This design was run with a modified .lib file in place of the original IHP SG13G2 PDK's. Gate delays, capacitances and power were changed (see the excerpt below), so these are not the results of the original IHP SG13G2. The PDK's .lef, .gds and wire RC files are unchanged.

<file path="config.mk">
export PLATFORM = ihp-sg13g2
export DESIGN_NAME = hdu_scoreboard_ctrl
export DESIGN_NICKNAME = d
export VERILOG_FILES = /design/src/rtl/hdu_scoreboard_ctrl_pkg.sv /design/src/rtl/hdu_scoreboard_ctrl_busy_sb.sv /design/src/rtl/hdu_scoreboard_ctrl.sv
export SDC_FILE = /design/constraint.sdc
export NUM_CORES = 1
export LEC_CHECK = 0
export ABC_CLOCK_PERIOD_IN_PS = 2400
export CELL_PAD_IN_SITES_DETAIL_PLACEMENT = 0
export CELL_PAD_IN_SITES_GLOBAL_PLACEMENT = 1
export CORE_MARGIN = 22
export CORE_UTILIZATION = 54
export CTS_CLUSTER_SIZE = 6
export DETAILED_ROUTE_END_ITERATION = 10
export DONT_BUFFER_PORTS = 1
export LIB_FILES = /design/modified/sg13g2_stdcell_typ_1p20V_25C.lib
export PLACE_DENSITY_LB_ADDON = 0.1
export REMOVE_ABC_BUFFERS = 1
export SETUP_SLACK_MARGIN = 0.2
export SYNTH_ARGS = -nofsm -noshare
export SYNTH_HDL_FRONTEND = slang
export SYNTH_SLANG_ARGS = --single-unit
</file>
<file path="constraint.sdc">
create_clock -name clk -period 2.4 [get_ports clk]
set_clock_uncertainty 0.2 [all_clocks]
set_input_delay 0.6 -clock clk [delete_from_list [all_inputs] [get_ports clk]]
set_output_delay 0.6 -clock clk [all_outputs]
set_load 0.05 [all_outputs]
</file>
<file path="src/rtl/hdu_scoreboard_ctrl_pkg.sv">
// Shared types and encodings for the RV32I hazard detection unit.
// The control triplet is always ordered {stall_n, flush_id_ex, flush_if_id_ex_mem}.
package hdu_scoreboard_ctrl_pkg;

  typedef struct packed {
    logic stall_n;
    logic flush_id_ex;
    logic flush_if_id_ex_mem;
    logic freeze;
  } hdu_ctrl_t;

  localparam logic [2:0] HDU_NORMAL = 3'b100;
  localparam logic [2:0] HDU_BUBBLE = 3'b010;
  localparam logic [2:0] HDU_FLUSH  = 3'b111;

endpackage

</file>
<file path="src/rtl/hdu_scoreboard_ctrl_busy_sb.sv">
// Per-register busy scoreboard for variable-latency results.
// Entry 0 is never set and always reads as idle. A set and a clear of the same entry in one cycle leave it set.
module hdu_busy_sb #(
  parameter int AW = 5,
  parameter int N  = 2**AW
) (
  input  logic          clk,
  input  logic          rst_n,
  input  logic          set_en,
  input  logic [AW-1:0] set_idx,
  input  logic          clr_en,
  input  logic [AW-1:0] clr_idx,
  input  logic [AW-1:0] rd_a_idx,
  input  logic [AW-1:0] rd_b_idx,
  input  logic [AW-1:0] rd_w_idx,
  output logic          rd_a,
  output logic          rd_b,
  output logic          rd_w,
  output logic [N-1:0]  busy_vec
);

  logic [N-1:0] busy_q;
  logic [N-1:0] busy_d;

  // Next busy state: the clear is applied first so that a set to the same entry overrides it.
  always_comb begin
    busy_d = busy_q;
    if (clr_en) begin
      busy_d[clr_idx] = 1'b0;
    end else begin
      busy_d = busy_d;
    end
    if (set_en) begin
      busy_d[set_idx] = 1'b1;
    end else begin
      busy_d = busy_d;
    end
    busy_d[0] = 1'b0;
  end

  // Busy register array.
  always_ff @(posedge clk or negedge rst_n) begin
    if (!rst_n) begin
      busy_q <= '0;
    end else begin
      busy_q <= busy_d;
    end
  end

  assign rd_a     = (rd_a_idx != '0) && busy_q[rd_a_idx];
  assign rd_b     = (rd_b_idx != '0) && busy_q[rd_b_idx];
  assign rd_w     = (rd_w_idx != '0) && busy_q[rd_w_idx];
  assign busy_vec = busy_q;

endmodule

</file>
<file path="src/rtl/hdu_scoreboard_ctrl.sv">
// Hazard detection unit in ID: load-use bubbles, branch/jump flush, busy scoreboard and memory freeze.
// Outputs are combinational from inputs and registered state.
module hdu_scoreboard_ctrl
  import hdu_scoreboard_ctrl_pkg::*;
#(
  parameter int RF_ADDR_WIDTH = 5,
  parameter int NUM_REGS      = 2**RF_ADDR_WIDTH,
  parameter int LOAD_BUBBLES  = 1
) (
  input  logic                     clk,
  input  logic                     rst_n,
  input  logic                     enable,
  input  logic [RF_ADDR_WIDTH-1:0] ifid_rs1,
  input  logic [RF_ADDR_WIDTH-1:0] ifid_rs2,
  input  logic [RF_ADDR_WIDTH-1:0] ifid_rd,
  input  logic                     ifid_reg_write,
  input  logic                     ifid_mem_write,
  input  logic                     ifid_long_op,
  input  logic [RF_ADDR_WIDTH-1:0] idex_rd,
  input  logic                     idex_mem_read,
  input  logic                     branch_or_jump,
  input  logic                     mem_busy,
  input  logic                     long_wb_valid,
  input  logic [RF_ADDR_WIDTH-1:0] long_wb_rd,
  output logic                     stall_n,
  output logic                     flush_id_ex,
  output logic                     flush_if_id_ex_mem,
  output logic                     freeze,
  output logic [NUM_REGS-1:0]      busy_vec
);

  localparam int BW = $clog2(LOAD_BUBBLES + 1);
  localparam logic [BW-1:0] BUB_ONE    = BW'(1);
  localparam logic [BW-1:0] BUB_RELOAD = BW'(LOAD_BUBBLES - 1);

  logic [BW-1:0] bub_cnt_q;
  logic [BW-1:0] bub_cnt_d;
  hdu_ctrl_t     ctrl_s;
  logic          load_use_s;
  logic          sb_hazard_s;
  logic          issue_s;
  logic          busy_rs1_s;
  logic          busy_rs2_s;
  logic          busy_rd_s;

  // Stores forward rs2 from MEM, so a store's data operand does not need a load-use bubble.
  assign load_use_s  = idex_mem_read && (idex_rd != '0) && !ifid_mem_write &&
                       ((idex_rd == ifid_rs1) || (idex_rd == ifid_rs2));
  assign sb_hazard_s = busy_rs1_s || busy_rs2_s || (ifid_reg_write && busy_rd_s);

  // Priority resolution of pipeline control and bubble counter next state.
  always_comb begin
    ctrl_s    = '{stall_n: 1'b1, flush_id_ex: 1'b0, flush_if_id_ex_mem: 1'b0, freeze: 1'b0};
    bub_cnt_d = bub_cnt_q;
    if (!enable) begin
      {ctrl_s.stall_n, ctrl_s.flush_id_ex, ctrl_s.flush_if_id_ex_mem} = HDU_NORMAL;
      bub_cnt_d = '0;
    end else if (mem_busy) begin
      ctrl_s.stall_n = 1'b0;
      ctrl_s.freeze  = 1'b1;
    end else if (branch_or_jump) begin
      {ctrl_s.stall_n, ctrl_s.flush_id_ex, ctrl_s.flush_if_id_ex_mem} = HDU_FLUSH;
      bub_cnt_d = '0;
    end else if (bub_cnt_q != '0) begin
      {ctrl_s.stall_n, ctrl_s.flush_id_ex, ctrl_s.flush_if_id_ex_mem} = HDU_BUBBLE;
      bub_cnt_d = bub_cnt_q - BUB_ONE;
    end else if (load_use_s) begin
      {ctrl_s.stall_n, ctrl_s.flush_id_ex, ctrl_s.flush_if_id_ex_mem} = HDU_BUBBLE;
      bub_cnt_d = BUB_RELOAD;
    end else if (sb_hazard_s) begin
      {ctrl_s.stall_n, ctrl_s.flush_id_ex, ctrl_s.flush_if_id_ex_mem} = HDU_BUBBLE;
    end else begin
      {ctrl_s.stall_n, ctrl_s.flush_id_ex, ctrl_s.flush_if_id_ex_mem} = HDU_NORMAL;
    end
  end

  // Bubble counter.
  always_ff @(posedge clk or negedge rst_n) begin
    if (!rst_n) begin
      bub_cnt_q <= '0;
    end else begin
      bub_cnt_q <= bub_cnt_d;
    end
  end

  assign issue_s = enable && ifid_long_op && ifid_reg_write && (ifid_rd != '0) &&
                   ({ctrl_s.stall_n, ctrl_s.flush_id_ex, ctrl_s.flush_if_id_ex_mem} == HDU_NORMAL) &&
                   !ctrl_s.freeze;

  hdu_busy_sb #(
    .AW (RF_ADDR_WIDTH),
    .N  (NUM_REGS)
  ) u_busy_sb (
    .clk      (clk),
    .rst_n    (rst_n),
    .set_en   (issue_s),
    .set_idx  (ifid_rd),
    .clr_en   (long_wb_valid),
    .clr_idx  (long_wb_rd),
    .rd_a_idx (ifid_rs1),
    .rd_b_idx (ifid_rs2),
    .rd_w_idx (ifid_rd),
    .rd_a     (busy_rs1_s),
    .rd_b     (busy_rs2_s),
    .rd_w     (busy_rd_s),
    .busy_vec (busy_vec)
  );

  assign stall_n            = ctrl_s.stall_n;
  assign flush_id_ex        = ctrl_s.flush_id_ex;
  assign flush_if_id_ex_mem = ctrl_s.flush_if_id_ex_mem;
  assign freeze             = ctrl_s.freeze;

endmodule

</file>
<file path="ihp-sg13g2_excerpts/config.mk">
# Excerpt of ihp-sg13g2/config.mk
# A value set with ?= is a default, which the design's own settings replace.
export DONT_USE_CELLS += \
sg13g2_lgcp_1 \
sg13g2_sighold \
sg13g2_slgcp_1 \
sg13g2_dfrbp_2
export MIN_ROUTING_LAYER    ?= Metal2
export MAX_ROUTING_LAYER    ?= Metal5
</file>
<file path="ihp-sg13g2_excerpts/tech.lef">
# Excerpt of ihp-sg13g2/lef/sg13g2_tech.lef
LAYER Metal2
  TYPE ROUTING ;
  DIRECTION VERTICAL ;
  PITCH 0.48 ;
  WIDTH 0.20 ;
END Metal2
LAYER Metal3
  TYPE ROUTING ;
  DIRECTION HORIZONTAL ;
  PITCH 0.42 ;
  WIDTH 0.20 ;
END Metal3
LAYER Metal4
  TYPE ROUTING ;
  DIRECTION VERTICAL ;
  PITCH 0.48 ;
  WIDTH 0.20 ;
END Metal4
LAYER Metal5
  TYPE ROUTING ;
  DIRECTION HORIZONTAL ;
  PITCH 0.42 ;
  WIDTH 0.20 ;
END Metal5
# Excerpt of ihp-sg13g2/lef/sg13g2_stdcell.lef
SITE CoreSite
  CLASS CORE ;
  SIZE 0.48 BY 3.78 ;
END CoreSite
</file>
<file path="ihp-sg13g2_excerpts/setRC.tcl">
# Excerpt of ihp-sg13g2/setRC.tcl
# kohm/um and pF/um, for estimates until the routed wires are extracted.
set_layer_rc -layer Metal2 -resistance 2.53519E-03 -capacitance 1.69121E-04
set_layer_rc -layer Metal3 -resistance 1.54329E-03 -capacitance 1.82832E-04
set_layer_rc -layer Metal4 -resistance 6.31424E-04 -capacitance 1.66454E-04
set_layer_rc -layer Metal5 -resistance 6.84051E-04 -capacitance 8.57431E-05
set_wire_rc -signal -resistance 2.07259E-03 -capacitance 1.73072E-04
set_wire_rc -clock -resistance 2.48603E-03 -capacitance 1.44812E-04
</file>
<file path="ihp-sg13g2_excerpts/modified/cells.lib">
/* modified .lib: these are not the original PDK's values */
/* Excerpt of the modified library that the flow read. Cells: for some kinds of gate, the type with
   the most total area after synthesis (run 1). It also covers part of the worst setup path after
   layout (run 1). Delay tables are given for some arcs of that path, cut to the rows and columns
   near its slews and loads. Where several tables fit an arc's edges, the slowest sets its delay;
   tables that set no delay on this path are left out. The other tables are samples, cut to their
   first index points. Other cells, attributes and tables are omitted. */
/* /design/modified/sg13g2_stdcell_typ_1p20V_25C.lib (modified) */
library (sg13g2_stdcell_typ_1p20V_25C) {
  delay_model : table_lookup;
  capacitive_load_unit (1,pf);
  leakage_power_unit : "1pW";
  time_unit : "1ns";
  voltage_unit : "1V";
  input_threshold_pct_fall : 50;
  input_threshold_pct_rise : 50;
  nom_voltage : 1.2;
  output_threshold_pct_fall : 50;
  output_threshold_pct_rise : 50;
  slew_lower_threshold_pct_fall : 20;
  slew_lower_threshold_pct_rise : 20;
  slew_upper_threshold_pct_fall : 80;
  slew_upper_threshold_pct_rise : 80;
  power_lut_template (POWER_7x7ds1) {
    variable_1 : input_transition_time;
    variable_2 : total_output_net_capacitance;
  }
  lu_table_template (TIMING_DELAY_7x7ds1) {
    variable_1 : input_net_transition;
    variable_2 : total_output_net_capacitance;
  }
  power_lut_template (passive_POWER_7x1ds1) {
    variable_1 : input_transition_time;
  }
  cell (sg13g2_a21o_1) {
    area : 12.7008;
    pin (X) {
      direction : "output";
      function : "((A1*A2)+B1)";
      timing () {
        related_pin : "B1";
        timing_sense : positive_unate;
        timing_type : combinational;
        when : "(A1 * !A2)";
        cell_fall (TIMING_DELAY_7x7ds1) {
          index_1 ("0.0186, 0.0966, 0.174");
          index_2 ("0.001, 0.0234");
          values ( \
            "0.0811262, 0.139278", \
            "0.110295, 0.168782", \
            "0.131542, 0.191396" \
          );
        }
      }
    }
    pin (A1) {
      direction : "input";
      capacitance : 0.00396767;
      rise_capacitance : 0.00395657;
      fall_capacitance : 0.00397878;
    }
    pin (A2) {
      direction : "input";
      capacitance : 0.00409872;
      rise_capacitance : 0.00416303;
      fall_capacitance : 0.00403439;
    }
    pin (B1) {
      direction : "input";
      capacitance : 0.00384218;
      rise_capacitance : 0.0039361;
      fall_capacitance : 0.00374827;
    }
  }
  cell (sg13g2_a221oi_1) {
    area : 14.5152;
    pin (Y) {
      direction : "output";
      function : "!((A1*A2)+(B1*B2)+C1)";
      timing () {
        related_pin : "A1";
        timing_sense : negative_unate;
        timing_type : combinational;
        when : "(A2 * B1 * !B2 * !C1)";
        cell_rise (TIMING_DELAY_7x7ds1) {
          index_1 ("0.0186, 0.0966, 0.174");
          index_2 ("0.001, 0.0234");
          values ( \
            "0.096111, 0.276615", \
            "0.121623, 0.30402", \
            "0.13933, 0.324678" \
          );
        }
      }
    }
    pin (A1) {
      direction : "input";
      capacitance : 0.00433116;
      rise_capacitance : 0.00429422;
      fall_capacitance : 0.0043681;
    }
    pin (A2) {
      direction : "input";
      capacitance : 0.00438361;
      rise_capacitance : 0.00445411;
      fall_capacitance : 0.00431312;
    }
    pin (B1) {
      direction : "input";
      capacitance : 0.00426981;
      rise_capacitance : 0.00425767;
      fall_capacitance : 0.00428196;
    }
    pin (B2) {
      direction : "input";
      capacitance : 0.00441006;
      rise_capacitance : 0.00450447;
      fall_capacitance : 0.00431567;
    }
    pin (C1) {
      direction : "input";
      capacitance : 0.00416961;
      rise_capacitance : 0.00428272;
      fall_capacitance : 0.00405651;
    }
  }
  cell (sg13g2_a22oi_1) {
    area : 10.8486;
    cell_leakage_power : 206.909;
    pin (Y) {
      direction : "output";
      function : "!((A1*A2)+(B1*B2))";
    }
    pin (A1) {
      direction : "input";
      capacitance : 0.00453127;
      rise_capacitance : 0.00449763;
      fall_capacitance : 0.00456491;
    }
    pin (A2) {
      direction : "input";
      capacitance : 0.00451971;
      rise_capacitance : 0.00459471;
      fall_capacitance : 0.00444472;
    }
    pin (B1) {
      direction : "input";
      capacitance : 0.00443529;
      rise_capacitance : 0.00463557;
      fall_capacitance : 0.00423502;
    }
    pin (B2) {
      direction : "input";
      capacitance : 0.00440247;
      rise_capacitance : 0.00449503;
      fall_capacitance : 0.00430992;
    }
  }
  cell (sg13g2_and4_1) {
    area : 14.5152;
    cell_leakage_power : 211.154;
    pin (X) {
      direction : "output";
      function : "(A*B*C*D)";
      timing () {
        related_pin : "A";
        timing_sense : positive_unate;
        timing_type : combinational;
        cell_rise (TIMING_DELAY_7x7ds1) {
          index_1 ("0.0966, 0.174, 0.3294");
          index_2 ("0.001, 0.0234, 0.039");
          values ( \
            "0.115088, 0.18193, 0.21832", \
            "0.13474, 0.202316, 0.238948", \
            "0.16441, 0.233597, 0.270414" \
          );
        }
      }
    }
    pin (A) {
      direction : "input";
      capacitance : 0.00303331;
      rise_capacitance : 0.00301619;
      fall_capacitance : 0.00305042;
    }
    pin (B) {
      direction : "input";
      capacitance : 0.00319461;
      rise_capacitance : 0.00323873;
      fall_capacitance : 0.00315048;
    }
    pin (C) {
      direction : "input";
      capacitance : 0.00318872;
      rise_capacitance : 0.00324476;
      fall_capacitance : 0.00313268;
    }
    pin (D) {
      direction : "input";
      capacitance : 0.00319891;
      rise_capacitance : 0.00326703;
      fall_capacitance : 0.00313078;
    }
  }
  cell (sg13g2_buf_4) {
    area : 14.5152;
    pin (X) {
      direction : "output";
      function : "A";
      timing () {
        related_pin : "A";
        timing_sense : positive_unate;
        timing_type : combinational;
        cell_fall (TIMING_DELAY_7x7ds1) {
          index_1 ("0.0186, 0.0966");
          index_2 ("0.001, 0.0936");
          values ( \
            "0.040589, 0.0823199", \
            "0.0648993, 0.107286" \
          );
        }
      }
    }
    pin (A) {
      direction : "input";
      capacitance : 0.00522003;
      rise_capacitance : 0.00544147;
      fall_capacitance : 0.00499861;
    }
  }
  cell (sg13g2_buf_8) {
    area : 23.5872;
    cell_leakage_power : 782.74;
    pin (X) {
      direction : "output";
      function : "A";
    }
    pin (A) {
      direction : "input";
      capacitance : 0.0120777;
      rise_capacitance : 0.0122795;
      fall_capacitance : 0.011876;
    }
  }
  cell (sg13g2_dfrbpq_1) {
    area : 48.9888;
    cell_leakage_power : 546.252;
    pin (Q) {
      direction : "output";
      function : "IQ";
      timing () {
        related_pin : "CLK";
        timing_sense : non_unate;
        timing_type : rising_edge;
        cell_rise (TIMING_DELAY_7x7ds1) {
          index_1 ("0.0186, 0.0966, 0.174");
          index_2 ("0.001, 0.0234, 0.039");
          values ( \
            "0.146933, 0.208263, 0.24898", \
            "0.18225, 0.24412, 0.284946", \
            "0.206379, 0.268135, 0.308951" \
          );
        }
      }
    }
    pin (CLK) {
      direction : "input";
      capacitance : 0.00373907;
      rise_capacitance : 0.00400862;
      fall_capacitance : 0.00342459;
      internal_power () {
        rise_power (passive_POWER_7x1ds1) {
          index_1 ("0.0186, 0.0966");
          values ( \
            "0.00872697, 0.0084218" \
          );
        }
      }
    }
    pin (D) {
      direction : "input";
      capacitance : 0.00191649;
      rise_capacitance : 0.00190287;
      fall_capacitance : 0.00193012;
    }
    pin (RESET_B) {
      direction : "input";
      capacitance : 0.00686699;
      rise_capacitance : 0.0068804;
      fall_capacitance : 0.00685581;
    }
    ff (IQ,IQN) {
      clear : "RESET_B'";
      clocked_on : "CLK";
      next_state : "D";
    }
  }
  cell (sg13g2_inv_1) {
    area : 5.4432;
    cell_leakage_power : 52.9227;
    pin (Y) {
      direction : "output";
      function : "!(A)";
      timing () {
        related_pin : "A";
        timing_sense : negative_unate;
        timing_type : combinational;
        cell_rise (TIMING_DELAY_7x7ds1) {
          index_1 ("0.0186, 0.0966, 0.174");
          index_2 ("0.001, 0.0234");
          values ( \
            "0.0158348, 0.0653706", \
            "0.0306717, 0.0980818", \
            "0.0380837, 0.123993" \
          );
        }
      }
    }
    pin (A) {
      direction : "input";
      capacitance : 0.00387106;
      rise_capacitance : 0.00394092;
      fall_capacitance : 0.00380121;
    }
  }
  cell (sg13g2_mux2_1) {
    area : 18.144;
    pin (X) {
      direction : "output";
      function : "(!S*A0)+(S*A1)";
      timing () {
        related_pin : "S";
        timing_sense : negative_unate;
        timing_type : combinational;
        when : "(A0 * !A1)";
        cell_fall (TIMING_DELAY_7x7ds1) {
          index_1 ("0.0186, 0.0966");
          index_2 ("0.001, 0.0234");
          values ( \
            "0.0831642, 0.12281", \
            "0.103195, 0.142798" \
          );
        }
      }
    }
    pin (A0) {
      direction : "input";
      capacitance : 0.00314202;
      rise_capacitance : 0.00319;
      fall_capacitance : 0.00309403;
    }
    pin (A1) {
      direction : "input";
      capacitance : 0.00325961;
      rise_capacitance : 0.0033074;
      fall_capacitance : 0.00321182;
    }
    pin (S) {
      direction : "input";
      capacitance : 0.00570685;
      rise_capacitance : 0.00575915;
      fall_capacitance : 0.00565455;
    }
  }
  cell (sg13g2_mux4_1) {
    area : 38.1024;
    cell_leakage_power : 836.955;
    pin (X) {
      direction : "output";
      function : "(A0*(!S0*!S1))+(A1*(S0*!S1))+(A2*(!S0*S1))+(A3*(S0*S1))";
      internal_power () {
        related_pin : "S1";
        rise_power (POWER_7x7ds1) {
          index_1 ("0.0186, 0.0966, 0.174");
          index_2 ("0.001, 0.0234, 0.039");
          values ( \
            "0.00475934, 0.00495083, 0.00498008", \
            "0.00494712, 0.00517905, 0.00519428", \
            "0.00512116, 0.00529659, 0.00534267" \
          );
        }
      }
    }
    pin (A0) {
      direction : "input";
      capacitance : 0.00314411;
      rise_capacitance : 0.00319324;
      fall_capacitance : 0.00309498;
    }
    pin (A1) {
      direction : "input";
      capacitance : 0.00311851;
      rise_capacitance : 0.00316462;
      fall_capacitance : 0.0030724;
    }
    pin (A2) {
      direction : "input";
      capacitance : 0.00314259;
      rise_capacitance : 0.00318976;
      fall_capacitance : 0.00309541;
    }
    pin (A3) {
      direction : "input";
      capacitance : 0.00321238;
      rise_capacitance : 0.00325823;
      fall_capacitance : 0.00316651;
    }
    pin (S0) {
      direction : "input";
      capacitance : 0.00932112;
      rise_capacitance : 0.0111086;
      fall_capacitance : 0.0075336;
    }
    pin (S1) {
      direction : "input";
      capacitance : 0.0056704;
      rise_capacitance : 0.00573283;
      fall_capacitance : 0.00560796;
    }
  }
  cell (sg13g2_nand3_1) {
    area : 9.072;
    cell_leakage_power : 108.981;
    pin (Y) {
      direction : "output";
      function : "!(A*B*C)";
      timing () {
        related_pin : "A";
        timing_sense : negative_unate;
        timing_type : combinational;
        cell_rise (TIMING_DELAY_7x7ds1) {
          index_1 ("0.0186, 0.0966, 0.174");
          index_2 ("0.001, 0.0234");
          values ( \
            "0.0187016, 0.0652527", \
            "0.0359848, 0.0966286", \
            "0.044561, 0.121562" \
          );
        }
      }
    }
    pin (A) {
      direction : "input";
      capacitance : 0.00282217;
      rise_capacitance : 0.00285743;
      fall_capacitance : 0.00278692;
    }
    pin (B) {
      direction : "input";
      capacitance : 0.0029493;
      rise_capacitance : 0.00305261;
      fall_capacitance : 0.00284599;
    }
    pin (C) {
      direction : "input";
      capacitance : 0.00291959;
      rise_capacitance : 0.00303825;
      fall_capacitance : 0.00280093;
    }
  }
  cell (sg13g2_nor2b_1) {
    area : 9.072;
    cell_leakage_power : 161.52;
    pin (Y) {
      direction : "output";
      function : "!(A+!B_N)";
      timing () {
        related_pin : "A";
        timing_sense : negative_unate;
        timing_type : combinational;
        cell_fall (TIMING_DELAY_7x7ds1) {
          index_1 ("0.0186, 0.0966");
          index_2 ("0.001, 0.0234");
          values ( \
            "0.016836, 0.0567586", \
            "0.033171, 0.0922368" \
          );
        }
      }
    }
    pin (A) {
      direction : "input";
      capacitance : 0.00298195;
      rise_capacitance : 0.00305733;
      fall_capacitance : 0.00290657;
    }
    pin (B_N) {
      direction : "input";
      capacitance : 0.00231125;
      rise_capacitance : 0.00234205;
      fall_capacitance : 0.00228045;
    }
  }
  cell (sg13g2_nor4_2) {
    area : 21.7728;
    pin (Y) {
      direction : "output";
      function : "!(A+B+C+D)";
      timing () {
        related_pin : "D";
        timing_sense : negative_unate;
        timing_type : combinational;
        cell_fall (TIMING_DELAY_7x7ds1) {
          index_1 ("0.0966, 0.174, 0.3294");
          index_2 ("0.001, 0.0468");
          values ( \
            "0.0364064, 0.0946707", \
            "0.0459169, 0.121692", \
            "0.057304, 0.162113" \
          );
        }
      }
    }
    pin (A) {
      direction : "input";
      capacitance : 0.00587406;
      rise_capacitance : 0.0058062;
      fall_capacitance : 0.00594191;
    }
    pin (B) {
      direction : "input";
      capacitance : 0.0058315;
      rise_capacitance : 0.00581381;
      fall_capacitance : 0.00584919;
    }
    pin (C) {
      direction : "input";
      capacitance : 0.0057855;
      rise_capacitance : 0.00581415;
      fall_capacitance : 0.00575685;
    }
    pin (D) {
      direction : "input";
      capacitance : 0.00564465;
      rise_capacitance : 0.00583305;
      fall_capacitance : 0.00545625;
    }
  }
  cell (sg13g2_o21ai_1) {
    area : 9.072;
    cell_leakage_power : 113.976;
    pin (Y) {
      direction : "output";
      function : "!((A1+A2)*B1)";
      timing () {
        related_pin : "A1";
        timing_sense : negative_unate;
        timing_type : combinational;
        cell_rise (TIMING_DELAY_7x7ds1) {
          index_1 ("0.0186, 0.0966");
          index_2 ("0.001, 0.0234, 0.039");
          values ( \
            "0.0541416, 0.181138, 0.268097", \
            "0.0772321, 0.207386, 0.294574" \
          );
        }
      }
      internal_power () {
        related_pin : "B1";
        rise_power (POWER_7x7ds1) {
          index_1 ("0.0186, 0.0966");
          index_2 ("0.001, 0.0234, 0.039");
          values ( \
            "0.00105295, 0.00137225, 0.00136751", \
            "0.00095759, 0.0012255, 0.00124973" \
          );
        }
      }
    }
    pin (A1) {
      direction : "input";
      capacitance : 0.00364127;
      rise_capacitance : 0.00374131;
      fall_capacitance : 0.00354123;
    }
    pin (A2) {
      direction : "input";
      capacitance : 0.00360785;
      rise_capacitance : 0.00380974;
      fall_capacitance : 0.00340595;
    }
    pin (B1) {
      direction : "input";
      capacitance : 0.0034664;
      rise_capacitance : 0.00356359;
      fall_capacitance : 0.00336921;
    }
  }
  cell (sg13g2_tielo) {
    area : 7.2576;
    cell_leakage_power : 60.7404;
    pin (L_LO) {
      direction : "output";
      function : "0";
    }
  }
  cell (sg13g2_xor2_1) {
    area : 14.5152;
    cell_leakage_power : 232.869;
    pin (X) {
      direction : "output";
      function : "(A^B)";
      timing () {
        related_pin : "A";
        timing_sense : non_unate;
        timing_type : combinational;
        cell_rise (TIMING_DELAY_7x7ds1) {
          index_1 ("0.0186, 0.0966");
          index_2 ("0.001, 0.0234, 0.039");
          values ( \
            "0.0328867, 0.106774, 0.157378", \
            "0.0489102, 0.12531, 0.176079" \
          );
        }
      }
    }
    pin (A) {
      direction : "input";
      capacitance : 0.00683687;
      rise_capacitance : 0.00691824;
      fall_capacitance : 0.00675549;
    }
    pin (B) {
      direction : "input";
      capacitance : 0.00611138;
      rise_capacitance : 0.00620796;
      fall_capacitance : 0.0060148;
    }
  }
}
</file>
Results with the modified .lib:
* Use of the excerpt's cells after synthesis (run 1)
** Cells by type
- dfrbpq_1 :: count 31, total area 1518.7 µm²
- o21ai_1 :: count 65, total area 589.7 µm²
- mux4_1 :: count 12, total area 457.2 µm²
- mux2_1 :: count 24, total area 435.5 µm²
- nand3_1 :: count 37, total area 335.7 µm²
- buf_8 :: count 5, total area 117.9 µm²
- nor2b_1 :: count 12, total area 108.9 µm²
- and4_1 :: count 6, total area 87.1 µm²
- xor2_1 :: count 6, total area 87.1 µm²
- buf_4 :: count 5, total area 72.6 µm²
- a22oi_1 :: count 6, total area 65.1 µm²
- inv_1 :: count 7, total area 38.1 µm²
- a221oi_1 :: count 2, total area 29.0 µm²
- nor4_2 :: count 1, total area 21.8 µm²
- a21o_1 :: count 1, total area 12.7 µm²
- tielo :: count 1, total area 7.3 µm²
- types not in the excerpt (15) :: count 69, total area 647.7 µm²
- all cells :: count 290, total area 4631.9 µm²

* Worst setup path after layout (run 1), arc by arc
Loads are pin plus wire capacitance. Wire resistance can move a delay away from a plain table lookup.
** Launch
- Path kind :: input-to-output
- Input arrival :: 0.6000 ns
** Arc by arc
- mux2_1 :: pins S->X, transitions rise->fall, input wire delay 0.0013 ns, input transition 0.0026 ns, fanout 1, output load 0.0053 pF, cell delay 0.0866 ns
- a221oi_1 :: pins A1->Y, transitions fall->rise, input wire delay 0.0000 ns, input transition 0.0254 ns, fanout 1, output load 0.0073 pF, cell delay 0.1493 ns
- nor4_2 :: pins D->Y, transitions rise->fall, input wire delay 0.0001 ns, input transition 0.1558 ns, fanout 1, output load 0.0065 pF, cell delay 0.0523 ns
- a21o_1 :: pins B1->X, transitions fall->fall, input wire delay 0.0001 ns, input transition 0.0345 ns, fanout 1, output load 0.0082 pF, cell delay 0.1057 ns
- nor4_2 :: pins B->Y, transitions fall->rise, input wire delay 0.0001 ns, input transition 0.0371 ns, fanout 3, output load 0.0154 pF, cell delay 0.1531 ns
- and4_1 :: pins A->X, transitions rise->rise, input wire delay 0.0002 ns, input transition 0.1415 ns, fanout 1, output load 0.0043 pF, cell delay 0.1364 ns
- nor2b_1 :: pins A->Y, transitions rise->fall, input wire delay 0.0000 ns, input transition 0.0359 ns, fanout 1, output load 0.0060 pF, cell delay 0.0304 ns
- buf_4 :: pins A->X, transitions fall->fall, input wire delay 0.0000 ns, input transition 0.0245 ns, fanout 1, output load 0.0540 pF, cell delay 0.0658 ns
** End of the path
- Arrival time :: 1.3822 ns
- Required time :: 1.6000 ns
- Setup slack :: 0.2178 ns

Results with the modified .lib:
==> results of run 1 <==
## where the power goes
group	total (uW)	internal [uW]	switching, uW
logic	114	46.6	67.3
registers	617	572	45.1
clock network	236	83.6	152
total	966	702	264
## area by class of cell
class	count	area (sq um)
clock buffers	9	131
fillers	478	3740
flip-flops and latches	31	1520
repair buffers	11	87.1
clock inverters	1	5.44
tie cells	1	7.26
multi-input cells	233	2830
inverters	7	38.1
## cells in the mapped netlist
library cell  instances
a21o_1                1
a21oi_1               2
a221oi_1              2
a22oi_1               6
and2_1                8
and3_1                2
and4_1                6
buf_1                 6
buf_2                 2
buf_4                 5
buf_8                 5
dfrbpq_1             31
inv_1                 7
mux2_1               24
mux4_1               12
nand2_1              16
nand2b_1              7
nand3_1              37
nand3b_1              5
nand4_1               3
nor2_1                5
nor2b_1              12
nor2b_2               1
nor3_1                3
nor3_2                1
nor4_1                4
nor4_2                1
o21ai_1              65
tielo                 1
xnor2_1               4
xor2_1                6
## per-stage QoR
| stage | setup WS, ps | utilization, % |
|---|---|---|
| global route | 168 | 55.3 |
| detailed placement | 200 | 53.3 |
| global placement | 210 | 53.3 |
| floorplan | 221 | - |
| finish | 218 | 55.3 |
| CTS | 224 | 55.0 |
## kinds of logic after synthesis
logic type      count (synthesis)
flops                          31
simple gates                  111
compound gates                 76
other cells                     1
xor+xnor                       10
buf+inv                        25
mux                            36
## how the worst min path moves through the flow
stage                            from                endpoint  depth (start not counted)
6_report        u_busy_sb.busy_vec[9]   u_busy_sb.busy_vec[9]                          2
5_1_grt         u_busy_sb.busy_vec[9]   u_busy_sb.busy_vec[9]                          2
4_1_cts         u_busy_sb.busy_vec[9]   u_busy_sb.busy_vec[9]                          2
3_5_place_dp    u_busy_sb.busy_vec[9]   u_busy_sb.busy_vec[9]                          2
3_3_place_gp    u_busy_sb.busy_vec[9]   u_busy_sb.busy_vec[9]                          2
2_1_floorplan  u_busy_sb.busy_vec[24]  u_busy_sb.busy_vec[24]                          2
## worst max-delay path, delay by kind of cell
kind | cells | cell delay, ps
multiplexers | 1 | 90
buffers and inverters | 1 | 70
AO/OA/AOI/OAI | 2 | 260
AND/OR/NAND/NOR | 4 | 370
## repair_timing
item,CTS,global route
endpoints found under the setup margin,1,2
hold buffers,0,0
setup buffers,0,0
resized for setup,1,3
pin swaps,0,3
## per-layer routing
metal   up-vias  GRT usage (%)  routed length [um]
Metal5        -          0.139                  81
Metal2     1148           20.9                5710
Metal1     1126              -                   -
Metal3       66           14.6                5760
Metal4        6         0.0261                 326
==> impl_metrics.env, run 1 <==
export IMPL_setup_viol_count_final=0
export IMPL_maxSlewViolCount=0
export IMPL_outcome="finished clean"
export IMPL_arrival_ps=1380
export IMPL_antenna_found_initial=0
export IMPL_hold_viol=0
export IMPL_overflow=0
export IMPL_setup_worst_path_class="primary input to primary output"
export IMPL_rr_worst_depth=8
export IMPL_fin_hold_ws_ps=181
export IMPL_synth_distinct_cells=31
export IMPL_fmax_ghz=0.458
export IMPL_synth_simple_area_share_pct=23.0
export IMPL_fin_crit_sh_pct=90.9
export IMPL_routedWlPerCell_um=40.5
export IMPL_nWellTaps=0
export IMPL_crit_chain="mux2_1 > a221oi_1 > nor4_2 > a21o_1 > nor4_2 > and4_1 > nor2b_1 > buf_4"
export IMPL_drc_errors=0
export IMPL_cts_sinks=31
export IMPL_muxShareOfSynthArea_pct=19.3
export IMPL_reg2reg_from="u_busy_sb.busy_vec[8]"
export IMPL_place_area_sq_mm=0.00446
export IMPL_total_power_uw=966
export IMPL_drive_gt1_share_pct=5.12
export IMPL_dr_first_iter_drc_count=220
export IMPL_synth_comb_area_leader="simple AND/OR/NAND/NOR gates"
export IMPL_rsz0062_at_grt="true"
export IMPL_syn_inst=290
export IMPL_cts_tree="built"
export IMPL_r2r_slack_ps=660
export IMPL_cp_start_kind="primary input"
export IMPL_cts_htree_levels=3
export IMPL_ys_seq_area_share_pct=32.8
export IMPL_synth_area_leaders="dfrbpq_1 (33%), o21ai_1 (13%), mux4_1 (9.9%), mux2_1 (9.4%), nand3_1 (7.2%)"
export IMPL_hpwl_um=9090
export IMPL_largest_reg_flops=31
export IMPL_power_density_mw_per_mm2=209
export IMPL_dieArea_sq_mm=0.0187
export IMPL_cts_root_buffer="buf_4"
export IMPL_stdcell_area_sq_mm=0.00462
export IMPL_layout_commonest_cell="o21ai_1"
export IMPL_coreArea_sq_mm=0.00836
export IMPL_n_antenna_cell=0
export IMPL_numCtsBuffers=9
export IMPL_maxSlewHeadroom_pct=85.1
export IMPL_num_vias=2346
export IMPL_cp_required_ps=1600
export IMPL_viasPerCell=8.01
export IMPL_dp_cells=283
export IMPL_crit_top_cell="nor4_2"
export IMPL_synth_compound_area_share_pct=15.4
export IMPL_maxCapViolCount=0
export IMPL_rows=24
export IMPL_grt_usage_pct=8.73
export IMPL_portBuffers=0
export IMPL_finalSetupTns_ps=0
export IMPL_cp_slowest_cell="a221oi_1"
export IMPL_totalWireLength_um=11900
export IMPL_grt_pass1_vias=2315
export IMPL_final_cells=293
export IMPL_period_minus_slack_ps=2180
export IMPL_fanout_violations=0
export IMPL_insertion_delay_ps=150
export IMPL_globalplace_congestion=0.527
export IMPL_synth_top_cell_by_area="dfrbpq_1"
export IMPL_die_x_um=137
export IMPL_slowest_delay_ps=150
export IMPL_final_cell_mix="o21ai_1 (65), nand3_1 (37), dfrbpq_1 (31), mux2_1 (24), nand2_1 (16)"
export IMPL_crit_path_end="flush_id_ex"
export IMPL_ys_seq_elements=31
export IMPL_fp_dieH_um=137
export IMPL_p_leak_uw=0.274
export IMPL_syn_area_sq_mm=0.00463
export IMPL_ir_drop_mv=0.993
export IMPL_cp_end_kind="primary output"
export IMPL_grt_max_degree=32
export IMPL_clkTransAtPathRegs_ps=20
export IMPL_antenna_left=0
export IMPL_area_growth_pct=-0.274
export IMPL_hold_path_class="register to register"
export IMPL_pin_count=71
export IMPL_fin_nets=329
export IMPL_cp_max_fo=11
export IMPL_synthXorXnorAreaFrac_pct=3.13
export IMPL_synth_top_area_share_pct=32.8
export IMPL_grt_pass1_wl_um=17200
export IMPL_tightest_slew_ps=374
export IMPL_timing_rr_end="u_busy_sb.busy_vec[23]"
export IMPL_start_util_pct=55.4
export IMPL_cts_buffer_depth=2
export IMPL_avgSynthCellArea_sq_um=16.0
export IMPL_startpoint="ifid_rs1[3]"
export IMPL_drt_pass1_iter_count=4
export IMPL_yosysWarnings=1
Note: power is estimated with default switching activity, not from simulation.
==> run 2, diff against run 1 <==
--- a/config.mk
+++ b/config.mk
@@ -8,12 +8,12 @@
 export ABC_CLOCK_PERIOD_IN_PS = 2400
 export CELL_PAD_IN_SITES_DETAIL_PLACEMENT = 0
 export CELL_PAD_IN_SITES_GLOBAL_PLACEMENT = 1
-export CORE_MARGIN = 22
 export CORE_UTILIZATION = 54
 export CTS_CLUSTER_SIZE = 6
 export DETAILED_ROUTE_END_ITERATION = 10
 export DONT_BUFFER_PORTS = 1
 export LIB_FILES = /design/modified/sg13g2_stdcell_typ_1p20V_25C.lib
+export MAX_ROUTING_LAYER = Metal4
 export PLACE_DENSITY_LB_ADDON = 0.1
 export REMOVE_ABC_BUFFERS = 1
 export SETUP_SLACK_MARGIN = 0.2
Results with the modified .lib:
==> run 2 against run 1 <==
Net effect:
- total power up 0.78%
- clock power up 3%
- sequential share of layout area down 0.077 points
- critical endpoint unchanged
- largest power group unchanged
- combinational power about the same
- final area up 0.24%
==> impl_metrics.env, run 2 (synthesized netlist as in run 1, its figures left out) <==
export IMPL_hold_path_class="register to register"
export IMPL_cts_root_buffer="buf_4"
export IMPL_cp_max_fo=11
export IMPL_cts_sinks=31
export IMPL_dieArea_sq_mm=0.0163
export IMPL_ir_drop_mv=2.07
export IMPL_place_area_sq_mm=0.00448
export IMPL_fin_nets=332
export IMPL_maxCapViolCount=0
export IMPL_rows=24
export IMPL_grt_pass1_vias=2343
export IMPL_fanout_violations=0
export IMPL_pin_count=71
export IMPL_clkTransAtPathRegs_ps=30
export IMPL_cp_end_kind="primary output"
export IMPL_hold_buffers=0
export IMPL_coreArea_sq_mm=0.00836
export IMPL_maxSlewHeadroom_pct=87.3
export IMPL_num_vias=2357
export IMPL_grt_pass1_wl_um=17100
export IMPL_cp_start_kind="primary input"
export IMPL_routedWlPerCell_um=38.5
export IMPL_area_growth_pct=-0.0391
export IMPL_fin_crit_sh_pct=90.7
export IMPL_setup_viol_count_final=0
export IMPL_n_antenna_cell=0
export IMPL_antenna_found_initial=0
export IMPL_cp_required_ps=1600
export IMPL_stdcell_area_sq_mm=0.00463
export IMPL_totalWireLength_um=11400
export IMPL_tightest_slew_ps=319
export IMPL_nWellTaps=0
export IMPL_fmax_ghz=0.459
export IMPL_p_sw_share_pct=27.9
export IMPL_p_leak_uw=0.273
export IMPL_start_util_pct=55.4
export IMPL_final_util_pct=55.4
export IMPL_p_clk_share_pct=25.0
export IMPL_drt_pass1_iter_count=4
export IMPL_period_minus_slack_ps=2180
export IMPL_viasPerCell=7.96
export IMPL_finalSetupTns_ps=0
export IMPL_cts_tree="built"
export IMPL_setup_worst_path_class="primary input to primary output"
export IMPL_power_density_mw_per_mm2=210
export IMPL_portBuffers=0
export IMPL_largest_reg_flops=31
export IMPL_antenna_left=0
export IMPL_cts_htree_levels=3
export IMPL_final_cell_mix="o21ai_1 (65), nand3_1 (37), dfrbpq_1 (31), mux2_1 (24), nand2_1 (16)"
export IMPL_drc_errors=0
export IMPL_numCtsBuffers=9
export IMPL_die_x_um=128
export IMPL_insertion_delay_ps=150
export IMPL_fill_cells=480
export IMPL_overflow=0
export IMPL_dr_first_iter_drc_count=120
export IMPL_pwr_share_comb_pct=11.7
export IMPL_maxSlewViolCount=0
export IMPL_layout_commonest_cell="o21ai_1"
export IMPL_grt_usage_pct=13.6
export IMPL_fp_dieH_um=128
export IMPL_globalplace_congestion=0.648
export IMPL_outcome="finished clean"
export IMPL_hpwl_um=8710
export IMPL_arrival_ps=1380
export IMPL_cts_buffer_depth=2
export IMPL_pwr_share_seq_pct=63.3
export IMPL_p_sw_uw=271
export IMPL_drive_gt1_share_pct=5.74
export IMPL_rsz0062_at_grt="true"
export IMPL_hold_viol=0
export IMPL_p_int_uw=702
export IMPL_grt_max_degree=32
run 2: area by class of cell:
class	count	area (sq um)	area share [%]
tie cells	1	7.26	0.157
flip-flops and latches	31	1520	32.8
multi-input cells	233	2830	61.1
clock inverters	1	5.44	0.118
repair buffers	14	103	2.23
clock buffers	9	131	2.82
inverters	7	38.1	0.823
run 2: what timing repair did:
action	in CTS	in global routing
resized for setup	1	4
setup endpoints to repair	1	2
setup buffers	0	0
run 2: power groups by stage:
| stage | clock, uW | combinational, uW | sequential, uW |
|---|---|---|---|
| after floorplan | 0 | 87.5 | 614 |
| after global placement | 0 | 111 | 622 |
| after detailed placement | 0 | 111 | 622 |
| after CTS | 246 | 112 | 617 |
| after global routing | 269 | 124 | 619 |
| final | 243 | 114 | 617 |
run 2: path summary, 6_finish.rpt:
path | from | end | slack, ps | cells after the start
min in group asynchronous | rst_n | u_busy_sb.busy_vec[14] | 340 | 0
hold / removal | u_busy_sb.busy_vec[9] | u_busy_sb.busy_vec[9] | 210 | 2
hold reg to reg | u_busy_sb.busy_vec[9] | u_busy_sb.busy_vec[9] | 210 | 2
setup / recovery | ifid_rs1[3] | flush_id_ex | 220 | 8
max in group asynchronous | rst_n | u_busy_sb.busy_vec[25] | 1620 | 0
setup reg to reg | u_busy_sb.busy_vec[2] | u_busy_sb.busy_vec[1] | 650 | 9
run 2: metal layers:
layer / up-vias / global-route usage, % / routed length [um]
Metal5: - / - / 0
Metal2: 1136 / 23.6 / 5300
Metal1: 1132 / - / -
Metal3: 89 / 16.0 / 5540
Metal4: 0 / 0.412 / 570
run 2: critical path, stage by stage:
cell and delay, ps:
mux2_1 90, a221oi_1 140, nor4_1 60, a21o_1 100
nor4_2 120, and4_1 150, nor2b_1 30, buf_2 80
run 2: stage by stage:
step	setup slack (ps)	hold WS (ps)	power (uW)	instances
6_report	222	205	974	296
5_1_grt	173	215	1010	296
4_1_cts	209	184	975	296
3_5_place_dp	188	177	733	286
3_3_place_gp	205	195	733	286
2_1_floorplan	221	201	701	272
==> run 3, diff against run 2 <==
--- a/config.mk
+++ b/config.mk
@@ -14,7 +14,7 @@
 export DONT_BUFFER_PORTS = 1
 export LIB_FILES = /design/modified/sg13g2_stdcell_typ_1p20V_25C.lib
 export MAX_ROUTING_LAYER = Metal4
-export PLACE_DENSITY_LB_ADDON = 0.1
+export PLACE_DENSITY = 0.95
 export REMOVE_ABC_BUFFERS = 1
 export SETUP_SLACK_MARGIN = 0.2
 export SYNTH_ARGS = -nofsm -noshare
==> constraint.sdc (replaced) <==
create_clock -name clk -period 2.4 [get_ports clk]
set_clock_uncertainty 0.2 [all_clocks]
set_input_delay 0.6 -clock clk [delete_from_list [all_inputs] [get_ports clk]]
set_output_delay 0.6 -clock clk [all_outputs]
set_load 0.005 [all_outputs]
Results with the modified .lib:
==> run 3 against run 2 <==
Net effect:
- total power down 5.1%
- wire length down 2.1%
- hold slack worse by 70 ps
- clock power down 5%
- die area unchanged
- register-to-register slack better by 160 ps
- global-route usage down 0.22 points
- count of clock-buffer cells in the layout unchanged
- first-iteration DRC count up 41%
- critical path type unchanged
- largest cell class unchanged
- highest routed layer unchanged
==> impl_metrics.env, run 3 (synthesized netlist as in run 1, its figures left out) <==
export IMPL_outcome="finished clean"
export IMPL_fin_hold_ws_ps=135
export IMPL_startpoint="ifid_rd[2]"
export IMPL_antenna_found_initial=0
export IMPL_hold_viol=0
export IMPL_pwr_share_seq_pct=64.1
export IMPL_p_sw_uw=223
export IMPL_cts_buffer_depth=2
export IMPL_p_leak_uw=0.278
export IMPL_numCtsBuffers=9
export IMPL_dieArea_sq_mm=0.0163
export IMPL_cts_tree="built"
export IMPL_fin_nets=327
export IMPL_final_cells=291
export IMPL_pin_count=71
export IMPL_p_clk_share_pct=24.9
export IMPL_die_x_um=128
export IMPL_grt_pass1_wl_um=16900
export IMPL_cp_end_kind="primary output"
export IMPL_dp_cells=281
export IMPL_maxCapViolCount=0
export IMPL_metal3_length_um=4970
export IMPL_grt_max_degree=32
export IMPL_routedWlPerCell_um=38.4
export IMPL_drt_pass1_iter_count=4
export IMPL_timing_rr_end="u_busy_sb.busy_vec[17]"
export IMPL_finalSetupTns_ps=0
export IMPL_overflow=0
export IMPL_antenna_left=0
export IMPL_totalWireLength_um=11200
export IMPL_fmax_ghz=0.472
export IMPL_largest_reg_flops=31
export IMPL_hold_buffers=0
export IMPL_pwr_share_comb_pct=11.0
export IMPL_grt_usage_pct=13.4
export IMPL_r2r_slack_ps=810
export IMPL_insertion_delay_ps=150
export IMPL_setup_viol_count_final=0
export IMPL_hold_path_class="register to register"
export IMPL_layout_commonest_cell="o21ai_1"
export IMPL_fin_crit_sh_pct=88.3
export IMPL_fill_cells=472
export IMPL_period_minus_slack_ps=2120
export IMPL_rsz0062_at_grt="false"
export IMPL_rr_worst_depth=8
export IMPL_wl_metal2_um=5630
export IMPL_cp_max_fo=7
export IMPL_reg2reg_from="u_busy_sb.busy_vec[1]"
export IMPL_wl_metal4_um=566
export IMPL_rows=24
export IMPL_viasPerCell=7.80
export IMPL_n_antenna_cell=0
export IMPL_nWellTaps=0
export IMPL_grt_pass1_vias=2252
export IMPL_setup_worst_path_class="primary input to primary output"
export IMPL_cts_root_buffer="buf_4"
export IMPL_dr_first_iter_drc_count=169
export IMPL_finalWorstSetupSlack_ps=281
export IMPL_start_util_pct=55.4
export IMPL_maxSlewHeadroom_pct=86.0
export IMPL_cts_sinks=31
export IMPL_cts_htree_levels=3
export IMPL_stdcell_area_sq_mm=0.00458
export IMPL_postCtsSetupRepairBufs=0
export IMPL_cp_required_ps=1600
export IMPL_post_place_ws_ps=290
export IMPL_num_vias=2271
export IMPL_portBuffers=0
export IMPL_arrival_ps=1320
export IMPL_hpwl_um=8690
export IMPL_globalplace_congestion=0.689
export IMPL_ctsResizeCount=0
export IMPL_fp_dieH_um=128
export IMPL_p_sw_share_pct=24.2
export IMPL_area_growth_pct=-1.10
export IMPL_power_density_mw_per_mm2=202
export IMPL_final_cell_mix="o21ai_1 (65), nand3_1 (37), dfrbpq_1 (31), mux2_1 (24), nand2_1 (16)"
export IMPL_place_area_sq_mm=0.00445
export IMPL_crit_path_end="flush_id_ex"
export IMPL_ir_drop_mv=1.86
export IMPL_fanout_violations=0
export IMPL_tightest_slew_ps=351
export IMPL_cp_start_kind="primary input"
export IMPL_clkTransAtPathRegs_ps=20
export IMPL_coreArea_sq_mm=0.00836
export IMPL_drive_gt1_share_pct=4.12
export IMPL_p_int_uw=701
export IMPL_maxSlewViolCount=0
export IMPL_drc_errors=0
-- run 3: cell types whose count changed in the layout (fill, tap and decap cells not counted), sizes merged --
cell / delta
buf: -5
-- run 3: how the worst min path moves through the flow --
stage                                start                     end  slack, ps  cells past startpoint
global placement    u_busy_sb.busy_vec[24]  u_busy_sb.busy_vec[24]        130                      2
finish              u_busy_sb.busy_vec[21]  u_busy_sb.busy_vec[21]        140                      2
CTS                  u_busy_sb.busy_vec[7]   u_busy_sb.busy_vec[7]        140                      2
detailed placement   u_busy_sb.busy_vec[7]   u_busy_sb.busy_vec[7]        130                      2
global route        u_busy_sb.busy_vec[21]  u_busy_sb.busy_vec[21]        160                      2
floorplan           u_busy_sb.busy_vec[24]  u_busy_sb.busy_vec[24]         80                      2
-- run 3: power by group through the flow --
stage | Combinational (uW) | Clock [uW] | Sequential (uW)
2_1_floorplan | 80.3 | 0 | 587
4_1_cts | 101 | 235 | 593
3_5_place_dp | 100 | 0 | 597
5_1_grt | 111 | 252 | 595
3_3_place_gp | 97.4 | 0 | 597
6_report | 102 | 230 | 593
-- run 3: area by class of cell --
cell class,instances,area (sq um),share of cell area (%)
tie,1,7.26,0.158
multi-input combinational,233,2820,61.5
clock inverter,1,5.44,0.119
clock buffer,9,131,2.85
timing repair buffer,9,65.3,1.43
inverter,7,38.1,0.832
sequential,31,1520,33.1
-- run 3: per-stage QoR --
| stage | power, uW | util [%] |
|---|---|---|
| 2_1_floorplan | 667 | - |
| 3_3_place_gp | 694 | 53.2 |
| 3_5_place_dp | 697 | 53.2 |
| 4_1_cts | 929 | 54.8 |
| 5_1_grt | 959 | 54.8 |
| 6_report | 925 | 54.8 |
-- run 3: routing by layer --
layer / share of wire (%) / global-route usage, %
Metal5: 0 / -
Metal4: 5.1 / 0.118
Metal3: 44 / 14.9
Metal2: 50 / 24.6
-- run 3: critical path: stages --
cell and delay (ps):
nor2b_1 120, and2_1 150, a22oi_1 80, and4_1 80, nand3b_1 130, and4_1 110, nor2b_1 60
